==> src/rtl/mux_pkg.sv <==
// Shared constants and elaboration helpers for the pipelined mux tree.
package mux_pkg;

    // Select-source encoding for the mode input.
    localparam logic MODE_SEL  = 1'b0;
    localparam logic MODE_SCAN = 1'b1;

    // Ceiling log2 for tools without $clog2. The tree depth LEVELS is the
    // select width, so one register stage exists per bit of the channel index.
    function automatic int clog2(input int n);
        int r;
        r = 0;
        while ((1 << r) < n) r++;
        return r;
    endfunction

    // Number of nodes entering tree level k for an n-leaf tree: ceil(n / 2^k).
    function automatic int level_width(input int n, input int k);
        return (n + (1 << k) - 1) >> k;
    endfunction

endpackage

==> src/rtl/mux_tree_stage.sv <==
// One level of the mux tree: ceil(N_IN/2) 2:1 muxes steered by idx bit LEVEL,
// registered together with the beat's valid, index and error sideband.
module mux_tree_stage
    import mux_pkg::*;
#(
    parameter int WIDTH = 8,
    parameter int N_IN  = 8,
    parameter int SEL_W = 3,
    parameter int LEVEL = 0,
    localparam int N_OUT = level_width(N_IN, 1)
) (
    input  logic                   clk,
    input  logic                   rst,
    input  logic                   adv_i,
    input  logic                   valid_i,
    input  logic [N_IN*WIDTH-1:0]  data_i,
    input  logic [SEL_W-1:0]       idx_i,
    input  logic                   err_i,
    output logic                   valid_o,
    output logic [N_OUT*WIDTH-1:0] data_o,
    output logic [SEL_W-1:0]       idx_o,
    output logic                   err_o
);

    logic                   sel_bit;
    logic [N_OUT*WIDTH-1:0] data_d;
    logic [N_OUT*WIDTH-1:0] data_q;
    logic [SEL_W-1:0]       idx_q;
    logic                   valid_q;
    logic                   err_q;

    assign sel_bit = idx_i[LEVEL];

    // Pair nodes (2j, 2j+1); an unpaired last node faces a zero leaf.
    for (genvar j = 0; j < N_OUT; j++) begin : g_pair
        if (2 * j + 1 < N_IN) begin : g_full
            assign data_d[j*WIDTH +: WIDTH] = sel_bit ? data_i[(2*j+1)*WIDTH +: WIDTH]
                                                      : data_i[(2*j)*WIDTH +: WIDTH];
        end else begin : g_odd
            assign data_d[j*WIDTH +: WIDTH] = sel_bit ? {WIDTH{1'b0}}
                                                      : data_i[(2*j)*WIDTH +: WIDTH];
        end
    end

    // Capture this level's result; every stage advances in lockstep on adv_i.
    always_ff @(posedge clk) begin
        if (rst) begin
            // NOTE: data registers are reset as well so the final stage reads 0 out of reset.
            valid_q <= 1'b0;
            data_q  <= '0;
            idx_q   <= '0;
            err_q   <= 1'b0;
        end else if (adv_i) begin
            // NOTE: non-blocking assignments keep every stage sampling pre-edge values.
            valid_q <= valid_i;
            data_q  <= data_d;
            idx_q   <= idx_i;
            err_q   <= err_i;
        end
    end

    assign valid_o = valid_q;
    assign data_o  = data_q;
    assign idx_o   = idx_q;
    assign err_o   = err_q;

endmodule

==> src/rtl/mux_tree_pipe.sv <==
// Pipelined N_CH:1 mux tree with valid/ready handshake, global stall and an
// optional round-robin scan counter as the select source.
module mux_tree_pipe
    import mux_pkg::*;
#(
    parameter int WIDTH = 8,
    parameter int N_CH  = 8,
    parameter int SEL_W = clog2(N_CH)
) (
    input  logic                  clk,
    input  logic                  rst,
    input  logic                  mode,
    input  logic [SEL_W-1:0]      sel,
    input  logic [N_CH*WIDTH-1:0] in_data,
    input  logic                  in_valid,
    output logic                  in_ready,
    output logic [WIDTH-1:0]      out_data,
    output logic [SEL_W-1:0]      out_ch,
    output logic                  out_err,
    output logic                  out_valid,
    input  logic                  out_ready
);

    localparam int LEVELS = SEL_W;

    logic             adv;
    logic             accept;
    logic [SEL_W-1:0] idx;
    logic             beat_err;
    logic [SEL_W-1:0] scan_d;
    logic [SEL_W-1:0] scan_q;
    logic             last_valid;
    logic [WIDTH-1:0] last_data;
    logic [SEL_W-1:0] last_idx;
    logic             last_err;

    // The whole pipe moves only when the output slot is empty or being drained.
    assign adv      = !last_valid || out_ready;
    assign in_ready = adv;
    assign accept   = in_valid && adv;

    // The index is fixed at accept time and rides with the beat through the tree.
    assign idx      = (mode == MODE_SCAN) ? scan_q : sel;
    assign beat_err = 32'(idx) >= N_CH;

    // Next scan value: step on an accepted scan-mode beat, wrapping at N_CH-1.
    always_comb begin
        // NOTE: default assignment first so no path leaves scan_d unassigned (no latch).
        scan_d = scan_q;
        if (accept && mode == MODE_SCAN) begin
            scan_d = (scan_q == SEL_W'(N_CH - 1)) ? '0 : scan_q + 1'b1;
        end
    end

    // Scan counter register; holds across stalls and while in select mode.
    always_ff @(posedge clk) begin
        if (rst) begin
            scan_q <= '0;
        end else begin
            scan_q <= scan_d;
        end
    end

    // One registered 2:1 level per select bit, chained from the channel inputs.
    for (genvar k = 0; k < LEVELS; k++) begin : g_lvl
        localparam int N_IN  = level_width(N_CH, k);
        localparam int N_OUT = level_width(N_CH, k + 1);

        logic                   v_in;
        logic [N_IN*WIDTH-1:0]  d_in;
        logic [SEL_W-1:0]       idx_in;
        logic                   err_in;
        logic                   v_out;
        logic [N_OUT*WIDTH-1:0] d_out;
        logic [SEL_W-1:0]       idx_out;
        logic                   err_out;

        if (k == 0) begin : g_head
            assign v_in   = in_valid;
            assign d_in   = in_data;
            assign idx_in = idx;
            assign err_in = beat_err;
        end else begin : g_link
            assign v_in   = g_lvl[k-1].v_out;
            assign d_in   = g_lvl[k-1].d_out;
            assign idx_in = g_lvl[k-1].idx_out;
            assign err_in = g_lvl[k-1].err_out;
        end

        mux_tree_stage #(
            .WIDTH (WIDTH),
            .N_IN  (N_IN),
            .SEL_W (SEL_W),
            .LEVEL (k)
        ) u_stage (
            .clk     (clk),
            .rst     (rst),
            .adv_i   (adv),
            .valid_i (v_in),
            .data_i  (d_in),
            .idx_i   (idx_in),
            .err_i   (err_in),
            .valid_o (v_out),
            .data_o  (d_out),
            .idx_o   (idx_out),
            .err_o   (err_out)
        );
    end

    assign last_valid = g_lvl[LEVELS-1].v_out;
    assign last_data  = g_lvl[LEVELS-1].d_out;
    assign last_idx   = g_lvl[LEVELS-1].idx_out;
    assign last_err   = g_lvl[LEVELS-1].err_out;

    // An out-of-range index never leaks channel data.
    assign out_valid = last_valid;
    assign out_data  = last_err ? '0 : last_data;
    assign out_ch    = last_idx;
    assign out_err   = last_err;

endmodule

==> config.mk <==
export PLATFORM = asap7
export DESIGN_NAME = mux_tree_pipe
export DESIGN_NICKNAME = d
export VERILOG_FILES = /design/src/rtl/mux_pkg.sv /design/src/rtl/mux_tree_stage.sv /design/src/rtl/mux_tree_pipe.sv
export SDC_FILE = /design/constraint.sdc
export NUM_CORES = 1
export LEC_CHECK = 0
export BUFFER_PORTS_ARGS = -buffer_cell BUFx2_ASAP7_75t_R
export CORE_MARGIN = 1
export CORE_UTILIZATION = 45
export CORNER = WC
export DETAILED_ROUTE_END_ITERATION = 10
export GPL_ROUTABILITY_DRIVEN = 0
export PLACE_DENSITY = 0.79
export SKIP_LAST_GASP = 1
export SYNTH_ARGS = -nofsm -noshare
export SYNTH_HDL_FRONTEND = slang
export SYNTH_SLANG_ARGS = --single-unit
==> constraint.sdc <==
# times in ps, capacitances in fF
create_clock -name clk -period 340 [get_ports clk]
set_clock_uncertainty 10 [all_clocks]
set_input_delay 68 -clock clk [delete_from_list [all_inputs] [get_ports clk]]
set_output_delay 68 -clock clk [all_outputs]
set_load 1 [all_outputs]
Word-level counts from Yosys, hierarchy flattened
Index checks and enable logic that the tools add are counted.
Widths: inputs -> output; s select.
{ "totals": {"reg_bits": 71, "latch_bits": 0, "mem_bits_rw": 0, "rom_bits": 0, "n_memories": 0} }
{ "classes": {"addsub": 1, "multipliers": 0, "n_div": 0, "n_lt_le_gt_ge": 0, "n_eq_ne": 1, "shifts": 0, "muxes": 9, "bitwise_logic": 0, "reduce_logical": 4} }
{ "op_table": {"columns": ["cell", "n"], "rows": [
  ["$mux 8", 7],
  ["$mux 3", 2],
  ["$add 3x1->3 const B", 1],
  ["$eq 3x3->1 const B", 1],
  ["$logic_and 1x1->1", 2],
  ["$logic_not 1->1", 1],
  ["$logic_or 1x1->1", 1]
]} }

Depth between registers and ports, before layout
{ "depth": {"depth_word": 4, "ltp_mapped": 6, "depth_no_buf": 5} }

Hierarchy
From an unflattened synthesis, not the netlist that was laid out.
{ "unflattened": {"hier_cells": 481, "area_unflattened_um2": 59.734} }
{ "by_module_without_submodules": {"columns": ["module", "n_inst", "cells_per_inst", "area_per_inst_um2", "seq_area_each_um2"], "rows": [
  ["mux_tree_stage at g_lvl[0].u_stage", 1, 237, 29.393, 10.789],
  ["mux_tree_stage at g_lvl[1].u_stage", 1, 132, 16.563, 6.124],
  ["mux_tree_stage at g_lvl[2].u_stage", 1, 79, 10.060, 3.791],
  ["mux_tree_pipe", 1, 33, 3.718, 0.875]
]} }

Least setup slack after synthesis
No wires, ideal clock.
{ "synth_path": {"kind": "register -> register", "start": "register g_lvl[2].u_stage.valid_q", "end": "register scan_q[2]", "setup_ps": 30.0, "arrival_time_ps": 314.3, "t_required_ps": 300.0, "setup_slack_ps": -14.3, "path_stages_with_launch": 6, "path_buffers": 1, "synth_period_minus_slack_ps": 354.3, "path_cell_list": "DFFHQNx1 -> NOR2x2 -> BUFx3 -> OR5x1 -> XNOR2x1 -> NOR2x2"} }
{ "synth_via": {"elab_chain_len": 4} }
{ "synth_lines": {"columns": ["element", "line_no", "source"], "rows": [
  ["start: declaration", "mux_tree_stage.sv:29", "logic valid_q;"],
  ["start signal: assignment", "mux_tree_stage.sv:55", "valid_q <= valid_i;"],
  ["$logic_not 1->1", "mux_tree_pipe.sv:38", "assign adv = !last_valid || out_ready;"],
  ["$logic_or 1x1->1", "mux_tree_pipe.sv:38", null],
  ["$logic_and 1x1->1", "mux_tree_pipe.sv:40", "assign accept = in_valid && adv;"],
  ["$logic_and 1x1->1", "mux_tree_pipe.sv:50", "if (accept && mode == MODE_SCAN) begin"],
  ["end signal: assignment", "mux_tree_pipe.sv:60", "scan_q <= scan_d;"],
  ["end: declaration", "mux_tree_pipe.sv:31", "logic [SEL_W-1:0] scan_q;"]
]} }
No other way between the ends.
A chain may end at the register's enable or synchronous reset.

Worst setup path after layout
{ "layout_path": {"start": "register g_lvl[2].u_stage.valid_q", "end": "register g_lvl[0].u_stage.data_q[2]"} }
{ "layout_via": {"elab_chain_len": 2} }
{ "layout_lines": {"columns": ["element", "line_no", "source"], "rows": [
  ["$logic_not 1->1", "mux_tree_pipe.sv:38", null],
  ["$logic_or 1x1->1", "mux_tree_pipe.sv:38", null],
  ["end signal: assignment", "mux_tree_stage.sv:56", "data_q <= data_d;"],
  ["end: declaration", "mux_tree_stage.sv:27", "logic [N_OUT*WIDTH-1:0] data_q;"]
]} }
No other way between the ends.

==> run metrics <==
switching power share of the total=0.249; Die Wd=13.3 um; crit path setup slack, layout=-14.8 ps; routed wire length=1070 um; Comb pwr share=0.227; result of the run=finished with violations; ratio of cells with drive above 1 in the final layout=0.554; Layout Area Growth over Synthesis=9.93%; Post-Place Cells=573; initial DRC count=100; setup repair after global routing missed its margin=true; power dissipated by switching net loads=117 uW; clock tree from TritonCTS=done; count of unresolved DRC violations after routing=0; Pwr per Cell Area=7370 nW/um^2; layout net count=578; CTS sink count=71; aggregate global-route resource usage=0.0750; violated checks=negative setup slack; cell taking the most area after synthesis=DFFHQNx1; input/output buffers=84; total internal power=352 uW; Critical Path Start Type=flop; worst-case hold slack=29.1 ps; most frequently used flop master after synthesis=DFFHQNx1; Antenna diodes=0; final cycle utilization of the critical path=1.04; number of top-level design ports=86; number of nets with antenna violations after detailed routing=0; async set or reset register ratio after synthesis=0; share of total power in the clock network=0.294; HPWL reported at the end of detailed placement=794 um; Yosys warning count=1; peak fanout along the critical path=43; number of unique standard cell types used by synthesis=25; Site Rows=41; Initial Util=0.464; arrival time at the worst endpoint=430 ps; Worst IR Drop VDD=2860 uV; Final Hold Viols=0; max_slew headroom=0.577; time the worst path needs with I/O delays and setup=355 ps; clock insertion delay at the later pin of the skew report=91 ps; leakage power figure=0.785 uW; sequential fraction of the synthesis area=0.357; placed cell areas=61.1 um^2; proportion of netlist area held by the largest area contributor=0.357; class of the most critical setup path=reg -> reg; vertical die dimension=13.3 um; core footprint=125 um^2; 1st-pass router iterations=4; maximum number of pins on one net before global-route repair=44; Synth area leaders=DFFHQNx1, OA211x2, BUFx6f; number of global-route vias before repair=3784; number of buffers inserted during clock tree synthesis=9; f_max=2820 MHz; fin. max-slew vios=0; most frequent cell after synthesis=DFFHQNx1; Via-to-Cell Ratio=6.74; Total Die Area=178 um^2; CTS H-tree depth=3; Yosys reg bits=71; Post-CTS Hold Fix Bufs=0; actual slew at the worst max-slew pin=135 ps; mean instance size in the synthesized netlist=0.126 um^2; type of element capturing the critical path=flop; count of cells along the worst hold path=4; total gr overflow=0; number of cells produced by synthesis=461; final cell count without fillers=593; max_cap viols=0; Critical Path RT=415 ps; clock-pin slew reported for the worst setup and hold paths after clock tree synthesis=34 ps; first-pass GRT wire length=1750 um; buffer levels on the longest clock path=2; routed via count=3996; FILL cells=607; list of most frequent post-synthesis cells=DFFHQNx1, OA211x2, BUFx2; root buffer cell=BUFx4; Pwr Total=469 uW; area of the mapped netlist=58.0 um^2; routed length per placed instance=1.81 um; Post-Synthesis Net Count=533; count of endpoints failing setup in the final report=46; Final TNS setup=-272 ps; design area=63.7 um^2; Seq pwr share=0.479; worst r2r path cells=4; min-delay worst type=in -> reg
## registers in the layout, indices dropped and copies added (netlist names)
signal                 flops
g_lvl.u_stage.valid_o      3
g_lvl.u_stage.data_o      56
g_lvl.u_stage.idx_o        9
scan_q                     3
## logic make-up (layout without fill, tap and decap cells)
group	Yosys count	after routing	share of synthesized area
other	1	1	0.000755
AND/OR/NAND/NOR	133	133	0.213
flip-flops	71	71	0.357
buffers and inverters	127	177	0.180
AO/OA/AOI/OAI	127	127	0.243
XOR/XNOR	2	2	0.00578
## metal layers
metal  vias up  global-route usage  routed length, um
M1        1611                   -                  -
M2        2088               0.177                437
M3         242               0.134                469
M4          55              0.0264                107
M5           0              0.0334                 57
M6           0                   0                  0
M7           -                   0                  0
## placed cells by master (no fill, tap or decap), types with 2 or more instances in the layout
cell type,count
DFFHQNx1,70
OR4x1,32
BUFx2,98
INVx2,3
OR2x2,32
INVx3,2
BUFx12f,3
BUFx4f,3
NAND2x1,36
NOR2x2,2
AND2x2,17
OA21x2,24
BUFx10,2
AOI21x1,18
NOR2x1,9
BUFx6f,10
OA211x2,67
BUFx4,9
AOI211x1,2
AND2x4,2
BUFx3,4
AO21x1,16
INVx1,41
## final cells by class
| cell class | instances | area [um^2] | share of cell area |
|---|---|---|---|
| tap | 82 | 2.39 | 0.0375 |
| clock inverter | 1 | 0.0729 | 0.00114 |
| timing repair buffer | 115 | 9.78 | 0.154 |
| clock buffer | 15 | 1.75 | 0.0275 |
| sequential | 71 | 20.7 | 0.325 |
| tie | 1 | 0.0437 | 0.000686 |
| inverter | 45 | 2.07 | 0.0325 |
| multi-input combinational | 262 | 26.8 | 0.421 |
| timing repair inverter | 1 | 0.0729 | 0.00114 |
## metrics by stage
| stage | utilization | setup slack (ps) |
|---|---|---|
| finish | 0.510 | -14.8 |
| detailed placement | 0.489 | -11.3 |
| global route | 0.510 | -19.2 |
| global placement | 0.489 | -7.15 |
| floorplan | - | -1.56 |
| CTS | 0.508 | -6.63 |
## path summary, 6_finish.rpt
| path | start | end | slack [ps] |
|---|---|---|---|
| setup reg to reg | g_lvl[2].u_stage.valid_o | g_lvl[0].u_stage.data_o[2] | -15 |
| setup / recovery | g_lvl[2].u_stage.valid_o | g_lvl[0].u_stage.data_o[2] | -15 |
| hold reg to reg | scan_q[1] | scan_q[1] | 75 |
| hold / removal | sel[2] | g_lvl[0].u_stage.idx_o[2] | 29 |
## power groups by stage
stage                     logic (uW)  clock network [uW]  registers, uW
after detailed placement         105                   0            232
after global placement           103                   0            232
final                            107                 138            225
after floorplan                  104                   0            231
after global routing             112                 144            226
after CTS                        106                 138            225
## timing repair
item,CTS,global route
pin swaps,1,0
setup buffers,3,0
gates resized for setup,5,5
endpoints found under the setup margin,29,57
cloned,1,0
## worst max-delay path, cell delays in order (launching register included)
cell      delay, ps
DFFHQNx1         95
NOR2x2           37
BUFx5            70
OR4x1            68
OA211x2          55
No activity file was read; power rests on OpenSTA's default activity.
